**config.mk**
```make
export PLATFORM = asap7
export DESIGN_NAME = cpu_controller
export DESIGN_NICKNAME = d
export VERILOG_FILES = /design/src/rtl/cpu_ctrl_pkg.sv /design/src/rtl/cpu_controller_instr_decode.sv /design/src/rtl/cpu_controller.sv
export SDC_FILE = /design/constraint.sdc
export NUM_CORES = 1
export LEC_CHECK = 0
export ABC_AREA = 1
export BUFFER_PORTS_ARGS = -buffer_cell BUFx2_ASAP7_75t_R
export CORE_ASPECT_RATIO = 1.1
export CORE_MARGIN = 1
export CORE_UTILIZATION = 55
export CORNER = BC
export CTS_CLUSTER_SIZE = 20
export DETAILED_ROUTE_END_ITERATION = 10
export PLACE_DENSITY = 0.82
export SKIP_LAST_GASP = 1
export SYNTH_ARGS = -nofsm -noshare
export SYNTH_HDL_FRONTEND = slang
export SYNTH_HIERARCHICAL = 1
export SYNTH_MINIMUM_KEEP_SIZE = 0
export SYNTH_SLANG_ARGS = --single-unit
export TNS_END_PERCENT = 5
```
**constraint.sdc**
```tcl
# times in ps, capacitances in fF
create_clock -name clk -period 280 [get_ports clk]
set_input_delay 84 -clock clk [delete_from_list [all_inputs] [get_ports clk]]
set_output_delay 84 -clock clk [all_outputs]
set_load 1 [all_outputs]
```
**src/rtl/cpu_ctrl_pkg.sv**
```systemverilog
// Shared types and constants for the 12-bit processor control unit.
// Imported by the instruction decoder and the sequencing FSM.
package cpu_ctrl_pkg;

    localparam int IR_W  = 12;
    localparam int OP_W  = 3;
    localparam int FLD_W = 3;
    localparam int ADR_W = 4;

    localparam logic [OP_W-1:0] OP_LOAD  = 3'b000;
    localparam logic [OP_W-1:0] OP_STORE = 3'b001;
    localparam logic [OP_W-1:0] OP_ADD   = 3'b101;
    localparam logic [OP_W-1:0] OP_SUB   = 3'b110;

    localparam logic ALU_ADD = 1'b0;
    localparam logic ALU_SUB = 1'b1;

    typedef enum logic [2:0] {
        IDLE   = 3'd0,
        FETCH  = 3'd1,
        DECODE = 3'd2,
        MEMRD  = 3'd3,
        WB     = 3'd4,
        STORE  = 3'd5,
        ALU    = 3'd6,
        NOP    = 3'd7
    } state_t;

    typedef struct packed {
        logic [OP_W-1:0]  opcode;
        logic [FLD_W-1:0] rd;
        logic [FLD_W-1:0] ra;
        logic [FLD_W-1:0] rb;
        logic [FLD_W-1:0] rg;
        logic [ADR_W-1:0] addr;
        logic             is_load;
        logic             is_store;
        logic             is_alu;
    } fields_t;

    function automatic logic alu_sel(input logic [OP_W-1:0] op);
        return (op == OP_SUB) ? ALU_SUB : ALU_ADD;
    endfunction

endpackage

```
**src/rtl/cpu_controller_instr_decode.sv**
```systemverilog
// Combinational field extraction for one 12-bit instruction word.
// Class flags are one-hot or all-zero (NOP).
import cpu_ctrl_pkg::*;

module instr_decode (
    input  logic [IR_W-1:0] ir,
    output fields_t         f
);

    always_comb begin
        f          = '0;
        f.opcode   = ir[11:9];
        f.rd       = ir[8:6];
        f.ra       = ir[5:3];
        f.rb       = ir[2:0];
        f.rg       = ir[6:4];
        f.addr     = ir[3:0];
        case (ir[11:9])
            OP_LOAD:  f.is_load  = 1'b1;
            OP_STORE: f.is_store = 1'b1;
            OP_ADD,
            OP_SUB:   f.is_alu   = 1'b1;
            default:  ;
        endcase
    end

endmodule

```
**src/rtl/cpu_controller.sv**
```systemverilog
// Sequencing FSM: fetch, decode and execute one instruction per start.
// Fields are latched in DECODE so later ir changes cannot disturb execution.
import cpu_ctrl_pkg::*;

module cpu_controller #(
    parameter int RF_AW = 3,
    parameter int DM_AW = 4
) (
    input  logic             clk,
    input  logic             reset,
    input  logic             start,
    input  logic             mode,
    input  logic [11:0]      ir,
    output logic             ir_ld,
    output logic             ir_sel,
    output logic             pc_en,
    output logic             rf_we,
    output logic             rf_wsel,
    output logic [RF_AW-1:0] rf_waddr,
    output logic [RF_AW-1:0] rf_raddr_a,
    output logic [RF_AW-1:0] rf_raddr_b,
    output logic             alu_op,
    output logic [DM_AW-1:0] dm_addr,
    output logic             dm_we,
    output logic             busy,
    output logic             done
);

    state_t  state;
    state_t  state_n;
    logic    mode_q;
    fields_t dec;
    fields_t lat;

    instr_decode u_dec (
        .ir (ir),
        .f  (dec)
    );

    always_ff @(posedge clk) begin
        if (!reset) begin
            state  <= IDLE;
            mode_q <= 1'b0;
            lat    <= '0;
        end else begin
            state <= state_n;
            if (state == IDLE && start) begin
                mode_q <= mode;
            end
            if (state == DECODE) begin
                lat <= dec;
            end
        end
    end

    always_comb begin
        state_n = state;
        unique case (state)
            IDLE:   if (start) state_n = FETCH;
            FETCH:  state_n = DECODE;
            DECODE: begin
                unique case (1'b1)
                    dec.is_load:  state_n = MEMRD;
                    dec.is_store: state_n = STORE;
                    dec.is_alu:   state_n = ALU;
                    default:      state_n = NOP;
                endcase
            end
            MEMRD:  state_n = WB;
            WB,
            STORE,
            ALU,
            NOP:    state_n = IDLE;
            default: state_n = IDLE;
        endcase
    end

    // Moore outputs: only state and latched fields, never live ir/mode.
    always_comb begin
        ir_ld      = 1'b0;
        ir_sel     = 1'b0;
        pc_en      = 1'b0;
        rf_we      = 1'b0;
        rf_wsel    = 1'b0;
        rf_waddr   = '0;
        rf_raddr_a = '0;
        rf_raddr_b = '0;
        alu_op     = ALU_ADD;
        dm_addr    = '0;
        dm_we      = 1'b0;
        busy       = (state != IDLE);
        done       = 1'b0;
        unique case (state)
            FETCH: begin
                ir_ld  = 1'b1;
                ir_sel = mode_q;
                pc_en  = ~mode_q;
            end
            MEMRD: begin
                dm_addr = DM_AW'(lat.addr);
            end
            WB: begin
                dm_addr  = DM_AW'(lat.addr);
                rf_wsel  = 1'b1;
                rf_waddr = RF_AW'(lat.rg);
                rf_we    = 1'b1;
                done     = 1'b1;
            end
            STORE: begin
                dm_addr    = DM_AW'(lat.addr);
                rf_raddr_a = RF_AW'(lat.rg);
                dm_we      = 1'b1;
                done       = 1'b1;
            end
            ALU: begin
                rf_raddr_a = RF_AW'(lat.ra);
                rf_raddr_b = RF_AW'(lat.rb);
                rf_waddr   = RF_AW'(lat.rd);
                alu_op     = alu_sel(lat.opcode);
                rf_we      = 1'b1;
                done       = 1'b1;
            end
            NOP: begin
                done = 1'b1;
            end
            default: ;
        endcase
    end

endmodule

```
==> flow_summary.json, run 1 <==
{
  "outcome": "completed",
  "drive_gt1_frac": 0.305,
  "vias": 1400,
  "maxCapViolations": 0,
  "start_util": 0.585,
  "final_cells": 233,
  "hp-start": "lat[19]",
  "final_hold_viol_count": 0,
  "remaining_drc_errors": 0,
  "setup_viol_count_final": 0,
  "max_freq_mhz": 3690,
  "fin_setup_tns_ps": 0,
  "port_buffers": 37,
  "synth_fa_ha_area_frac": 0,
  "synth.avg_cell_area_um2": 0.124,
  "worstReg2RegStart": "state[2]",
  "dp_hpwl_um": 277,
  "gp_congestion": 0.481,
  "place_ws_ps": 42.1,
  "timing.hold.ws_ps": 46.3,
  "place_inst": 229,
  "reg2reg_to": "lat[13]",
  "rsz0062_at_grt": "no",
  "synth_xor_area_frac": 0,
  "syn_nets": 188,
  "die_width_um": 7.95,
  "final_max_slew_viol_count": 0,
  "clock_latency_ps": 35,
  "leakage_nw": 13.7,
  "r2r_setup_slack_ps": 117,
  "grt_max_degree": 22,
  "drt_iter0_markers": 33,
  "grt_usage": 0.0674,
  "worst_pin_slew_ps": 72.9,
  "end_kind": "primary output",
  "synth_top_area_frac": 0.314,
  "crit_arrival_ps": 187,
  "synth.top_cells.by_area": "DFFHQNx1 31%, AOI21x1 13%, NAND2x1 10%",
  "min_period_over_period": 0.967,
  "ys_seq_area_frac": 0.314,
  "fp.coreArea_um2": 36.6,
  "die_area_um2": 67.9,
  "reg2reg_depth": 5,
  "finClkSkew_ps": 2.09,
  "grt_pass1_wl_um": 581,
  "peakVddDrop_v": 0.0125,
  "synth-seq-cells": 23,
  "hold_path_depth": 2,
  "overflow": 0,
  "n_antenna_cell": 0,
  "synth_comb_area_leader": "compound AO/OA/AOI/OAI gates",
  "yosysWarnings": 33,
  "routed_wirelength_um": 344,
  "cts_tree": "done",
  "wl_per_cell_um": 1.48,
  "yosysTopAreaCell": "DFFHQNx1",
  "num_rows": 23,
  "hold_class": "reg2reg",
  "clock_path_buffers": 2,
  "synth_compound_area_frac": 0.264,
  "min_to": "lat[19]",
  "fin_ws_ps": 9.13,
  "critPathKind": "reg2out",
  "cts_root_buf": "BUFx2",
  "power.density_nw_per_um2": 16900,
  "clkTransAtPathRegs_ps": 28,
  "grt_pass1_vias": 1477,
  "first_pass_iters": 3,
  "die_y_um": 8.54,
  "period_needed_ps": 271,
  "relSlewSlack": 0.772,
  "synth_cells": 172,
  "synthSimpleGateAreaFrac": 0.256,
  "final_common_cell": "BUFx2",
  "critPathLaunchType": "flip-flop",
  "syn_area_um2": 21.4,
  "p_total_w": 0.000397,
  "yosysUniqueCellTypes": 24,
  "critPathMaxFanout": 9,
  "clock-sinks": 23,
  "layout-area-overhead-vs-synth_pct": 9.95,
  "postCtsHoldBufs": 0,
  "cts_buffers": 3,
  "critical_path_required_ps": 196,
  "viasPerCell": 6.01,
  "htreeDepth": 1,
  "ios": 38,
  "nNetsFinal": 204,
  "detail-route-antenna-nets": 0,
  "final_cell_mix": "40 x BUFx2, 25 x NAND2x1, 23 x AOI21x1"
}
per-layer routing:
layer | wire (um) | GRT usage | vias up | part of all wire
M5 | 22 | 0.0229 | 0 | 0.064
M6 | 0 | 0 | 0 | 0
M3 | 179 | 0.152 | 70 | 0.52
M2 | 112 | 0.124 | 738 | 0.33
M4 | 29 | 0.0255 | 23 | 0.084
M7 | 0 | 0 | - | 0
M1 | - | - | 569 | -
synthesized netlist by cell type (all sizes together):
cell type,number
AND2,1
INV,14
NOR3,2
AO21,20
NOR2,17
DFFHQN,23
OAI21,2
OA211,1
BUF,30
AND3,3
NAND3,4
AOI21,23
OAI22,6
NAND2,26
per-stage QoR:
stage / cell area, um2 / utilization
after detailed placement: 23.1 / 0.631
after floorplan: 21.4 / -
after global placement: 23.1 / 0.631
after global routing: 23.5 / 0.643
after CTS: 23.5 / 0.643
final: 23.5 / 0.643
state kept, by name, summed over array words and instances, names as in the netlist:
signal / cells
state: 3
mode_q: 1
lat: 19
cell families (layout without fill, tap and decap cells):
kind of cell           after synthesis  in the layout
buffers and inverters               44             59
flip-flops                          23             23
AND/OR/NAND/NOR                     53             53
AO/OA/AOI/OAI                       52             52
final cells by class:
cell class	instances	area (um2)
fill	211	13.0
multi-input combinational	105	11.1
clock buffer	4	0.452
inverter	14	0.816
tap	46	1.34
timing repair buffer	41	3.05
sequential	23	6.72
where the power goes:
group / total (W) / internal, W / switching [W]
Clock: 0.0000778 / 0.0000389 / 0.0000389
Combinational: 0.000145 / 0.0000541 / 0.0000909
Sequential: 0.000174 / 0.000154 / 0.0000200
worst max-delay path, cell delays in order, from the launching register on:
cell and delay, ps:
DFFHQNx2 68, INVx8 12, AND3x1 25, INVx3 16, OAI22x1 10, BUFx2 17
worst max path at each step:
stage,slack [ps],endpoint,startpoint
2_1_floorplan,84,rf_raddr_a[0],state[2]
3_3_place_gp,45,rf_waddr[2],state[2]
3_5_place_dp,42,rf_waddr[0],state[2]
4_1_cts,9,rf_waddr[0],state[2]
5_1_grt,4,rf_waddr[1],state[2]
6_report,9,rf_waddr[1],state[2]
repair_timing:
item                                    CTS  global route
endpoints found under the hold margin     0             0
endpoints found under the setup margin    6             0
setup buffers                             0             0
resized for setup                         1             0
Power figures use the tool's default switching activity.
==> run 2, diff against run 1 <==
--- a/config.mk
+++ b/config.mk
@@ -6,9 +6,10 @@
 export NUM_CORES = 1
 export LEC_CHECK = 0
 export ABC_AREA = 1
+export ABC_CLOCK_PERIOD_IN_PS = 280
 export BUFFER_PORTS_ARGS = -buffer_cell BUFx2_ASAP7_75t_R
 export CORE_ASPECT_RATIO = 1.1
-export CORE_MARGIN = 1
+export CORE_MARGIN = 1.2
 export CORE_UTILIZATION = 55
 export CORNER = BC
 export CTS_CLUSTER_SIZE = 20
==> run 2 against run 1 <==
Against the previous run:
- sequential cell count unchanged
- sequential power about the same
- non-clock buffer count unchanged
==> flow_summary.json, run 2 (synthesis results as in run 1) <==
{
  "remaining_drc_errors": 0,
  "critPathLaunchType": "flip-flop",
  "first_pass_iters": 2,
  "layout-area-overhead-vs-synth_pct": 10.0,
  "largestRegisters": "lat: 19 flops, state: 3 flops, mode_q: 1 flops",
  "leakage_nw": 13.7,
  "fin_setup_tns_ps": 0,
  "hold_class": "reg2reg",
  "end_kind": "primary output",
  "dp_hpwl_um": 296,
  "final_common_cell": "BUFx2",
  "power.density_nw_per_um2": 16900,
  "critical_path_required_ps": 196,
  "ios": 38,
  "grt_usage": 0.0640,
  "max_freq_mhz": 3660,
  "gp_congestion": 0.450,
  "clock_latency_ps": 36,
  "routed_wirelength_um": 360,
  "final_cell_mix": "40 x BUFx2, 25 x NAND2x1, 23 x AOI21x1",
  "die_area_um2": 74.6,
  "critPathMaxFanout": 9,
  "r2r_setup_slack_ps": 114,
  "viasPerCell": 5.97,
  "relSlewSlack": 0.763,
  "grt_max_degree": 22,
  "htreeDepth": 1,
  "detail-route-antenna-nets": 0,
  "nNetsFinal": 204,
  "fp.coreArea_um2": 36.6,
  "outcome": "completed",
  "largest_reg_flops": 19,
  "crit_arrival_ps": 189,
  "overflow": 0,
  "port_buffers": 37,
  "drt_iter0_markers": 25,
  "n_antenna_cell": 0,
  "die_width_um": 8.35,
  "final_max_slew_viol_count": 0,
  "maxCapViolations": 0,
  "peakVddDrop_v": 0.00921,
  "drive_gt1_frac": 0.310,
  "finClkSkew_ps": 2.68,
  "wl_per_cell_um": 1.55,
  "min_period_over_period": 0.975,
  "cts_root_buf": "BUFx2",
  "cts_tree": "done",
  "final_hold_viol_count": 0,
  "setup_viol_count_final": 0,
  "fillers": 203,
  "worst_pin_slew_ps": 75.9,
  "rsz0062_at_grt": "no",
  "dpl-instance-area_um2": 23.1,
  "num_rows": 23,
  "postCtsHoldBufs": 0,
  "cts_buffers": 3,
  "place_inst": 229,
  "clkTransAtPathRegs_ps": 29,
  "critPathKind": "reg2out",
  "grt_pass1_vias": 1422,
  "clock_path_buffers": 2,
  "clock-sinks": 23,
  "start_util": 0.585,
  "final_cells": 233,
  "fin_area_um2": 23.5,
  "top_register": "lat",
  "period_needed_ps": 273,
  "die_y_um": 8.94,
  "grt_pass1_wl_um": 613,
  "vias": 1391
}
==> run 2: final timing paths <==
path	from	to	cells past startpoint
min	lat[19]	lat[19]	2
min reg2reg	lat[19]	lat[19]	2
max	state[2]	rf_raddr_a[0]	5
max reg2reg	state[0]	lat[6]	4
==> run 2: per-stage QoR <==
| step | hold slack [ps] | util | power [W] | worst slack, ps |
|---|---|---|---|---|
| floorplan | 44.0 | - | 0.000322 | 84.3 |
| global placement | 45.5 | 0.631 | 0.000322 | 45.0 |
| detailed placement | 45.9 | 0.631 | 0.000325 | 41.7 |
| CTS | 47.3 | 0.643 | 0.000398 | 8.12 |
| global route | 49.5 | 0.644 | 0.000410 | 0.0336 |
| finish | 47.1 | 0.644 | 0.000398 | 6.88 |
==> run 2: layer usage <==
metal,up-vias,track usage,part of all wire,wire length [um]
M1,569,-,-,-
M4,27,0.0241,0.078,28
M7,-,0,0,0
M2,730,0.115,0.34,121
M6,0,0,0,0
M3,65,0.146,0.53,191
M5,0,0.0231,0.053,19
==> run 2: power by group <==
part	total (W)	internal, W	switching [W]	leakage [nW]
registers	0.000175	0.000154	0.0000212	3.86
logic	0.000144	0.0000538	0.0000900	9.50
clock network	0.0000785	0.0000389	0.0000396	0.359
==> run 2: final cells by class <==
class	instances	area (um2)	share of cell area
Timing Repair Buffer	41	3.05	0.129
Tap cell	46	1.34	0.0570
Multi-Input combinational cell	105	11.1	0.473
Sequential cell	23	6.74	0.286
Clock buffer	4	0.452	0.0192
Inverter	14	0.816	0.0347
==> run 2: timing repair <==
item | 4_1_cts | 5_1_grt
endpoints found under the setup margin | 6 | 2
gates resized for setup | 1 | 1
setup buffers | 0 | 0
==> run 2: critical path, cell delays in order, from the launching register on <==
cell	delay (ps)
DFFHQNx2	68
INVx8	11
AND3x1	26
INVx3	17
OAI22x1	11
BUFx2	17
==> run 3, diff against run 2 <==
--- a/config.mk
+++ b/config.mk
@@ -15,7 +15,9 @@
 export CTS_CLUSTER_SIZE = 20
 export DETAILED_ROUTE_END_ITERATION = 10
 export PLACE_DENSITY = 0.82
+export SETUP_SLACK_MARGIN = 30.0
 export SKIP_LAST_GASP = 1
+export SLEW_MARGIN = 20
 export SYNTH_ARGS = -nofsm -noshare
 export SYNTH_HDL_FRONTEND = slang
 export SYNTH_HIERARCHICAL = 1
==> run 3 against run 2 <==
Against the previous run:
- die area unchanged
- final cell count up 3.9%
- clock power down 0.5%
- register-to-register slack about the same
- clock-buffer cell count unchanged
- power up 5.3%
- sequential share of layout area down 1.3 points
==> flow_summary.json, run 3 (synthesis results as in run 1) <==
{
  "pwr-share-comb": 0.404,
  "grt_max_degree": 22,
  "utilization": 0.674,
  "finClkSkew_ps": 2.43,
  "grt_pass1_wl_um": 640,
  "grt_pass1_vias": 1467,
  "wl_m3_um": 201,
  "drt_iter0_markers": 16,
  "critical_path_required_ps": 196,
  "vias": 1437,
  "final_common_cell": "BUFx2",
  "fin_area_um2": 24.6,
  "max_freq_mhz": 3880,
  "reg2reg_to": "lat[6]",
  "m4_wirelength_um": 31,
  "detail-route-antenna-nets": 0,
  "reg2reg_depth": 4,
  "critPathKind": "reg2out",
  "timing.hold.ws_ps": 47.5,
  "postCtsHoldBufs": 0,
  "cp_slowest_cell": "DFFHQNx2",
  "hold_path_depth": 2,
  "final_max_slew_viol_count": 0,
  "maxCapViolations": 0,
  "hold_class": "reg2reg",
  "viasPerCell": 5.94,
  "n_antenna_cell": 0,
  "htreeDepth": 1,
  "cp_num_buf_inv": 4,
  "die_y_um": 8.94,
  "p_clk_frac": 0.187,
  "power_frac_seq": 0.410,
  "nNetsFinal": 213,
  "r2r_setup_slack_ps": 114,
  "overflow": 0,
  "first_pass_iters": 2,
  "peakVddDrop_v": 0.00948,
  "period_needed_ps": 257,
  "critPathMaxFanout": 4,
  "p_sw_w": 0.000156,
  "worstSetupStartpoint": "state[1]",
  "m4_usage": 0.0241,
  "critPathLaunchType": "flip-flop",
  "clkTransAtPathRegs_ps": 30,
  "min_period_over_period": 0.919,
  "crit_chain": "BUFx6f, BUFx6f, BUFx4f, NAND2x2, OAI22x1, BUFx3",
  "die_area_um2": 74.6,
  "power.density_nw_per_um2": 17000,
  "leakage_nw": 15.5,
  "layout-area-overhead-vs-synth_pct": 15.1,
  "path_delay_family": "buffers and inverters",
  "min_to": "lat[21]",
  "grtUsagem2": 0.125,
  "worstReg2RegStart": "state[0]",
  "dp_hpwl_um": 296,
  "fp.coreArea_um2": 36.6,
  "crit_top_cell": "BUFx6f",
  "fin_setup_tns_ps": 0,
  "drive_gt1_frac": 0.352,
  "cts_root_buf": "BUFx2",
  "busiest_layer": "M3",
  "cts_buffers": 3,
  "start_util": 0.585,
  "switching_share": 0.373,
  "hp-start": "lat[21]",
  "p_int_w": 0.000262,
  "crit_arrival_ps": 173,
  "ios": 38,
  "top_register": "lat",
  "rsz0062_at_grt": "yes",
  "final_cell_mix": "36 x BUFx2, 24 x NAND2x1, 23 x AOI21x1",
  "largest_reg_flops": 19,
  "drt-m2-wl_um": 128,
  "routed_wirelength_um": 381,
  "end_kind": "primary output",
  "relSlewSlack": 0.765,
  "setup_viol_count_final": 0,
  "grt_use_m3": 0.150,
  "cts_tree": "done",
  "remaining_drc_errors": 0,
  "outcome": "completed",
  "largestRegisters": "lat: 19 flops, state: 3 flops, mode_q: 1 flops",
  "clock_path_buffers": 2,
  "die_width_um": 8.35,
  "dpl-instance-area_um2": 23.1,
  "critPathMaxStageDelay_ps": 55,
  "clock-sinks": 23,
  "grt_usage": 0.0667,
  "wl_per_cell_um": 1.57,
  "worst_pin_slew_ps": 75.3,
  "clock_latency_ps": 36,
  "final_hold_viol_count": 0,
  "gp_congestion": 0.450,
  "port_buffers": 37,
  "num_rows": 23
}
[run 3: final cells by class]
type | count | area (um2)
inverter | 14 | 0.816
clock buffer | 4 | 0.452
timing repair buffer | 49 | 4.01
multi-input combinational | 105 | 11.2
fill | 193 | 11.9
timing repair inverter | 1 | 0.0583
sequential | 23 | 6.74
tap | 46 | 1.34
[run 3: metrics by stage]
stage                     power (W)  instances  setup slack (ps)
after floorplan            0.000322        172              84.3
after global placement     0.000322        229              45.0
after detailed placement   0.000325        229              41.7
after CTS                  0.000418        242              22.2
after global routing       0.000432        242              16.7
final                      0.000419        242              22.6
[run 3: how the worst max path moves through the flow]
stage                                to  slack, ps  cells past startpoint
after detailed placement    rf_waddr[0]         42                      5
after floorplan           rf_raddr_a[0]         84                      5
after global placement      rf_waddr[2]         45                      5
final                       rf_waddr[0]         23                      6
after global routing         dm_addr[0]         17                      6
after CTS                    dm_addr[3]         22                      6
[run 3: routing by layer]
metal | vias up | share of wire
M1 | 587 | -
M2 | 764 | 0.34
M3 | 61 | 0.53
M4 | 25 | 0.081
M5 | 0 | 0.052
M6 | 0 | 0
M7 | - | 0
[run 3: repair_timing]
item | in CTS | in global routing
resized for setup | 11 | 2
setup endpoints to repair | 19 | 20
cloned | 1 | 0
setup buffers | 8 | 0
hold endpoints to repair | 0 | 0
pin swaps | 2 | 3
[run 3: power groups by stage]
stage	clock network [W]	registers (W)	logic (W)
floorplan	0	0.000169	0.000152
global placement	0	0.000179	0.000143
detailed placement	0	0.000180	0.000145
CTS	0.0000784	0.000172	0.000168
global route	0.0000820	0.000173	0.000177
finish	0.0000781	0.000172	0.000169
[run 3: tightest hold or removal path: stages, from the launching register on]
cell,delay (ps)
DFFHQNx1,41
AO21x1,13
AOI21x1,7
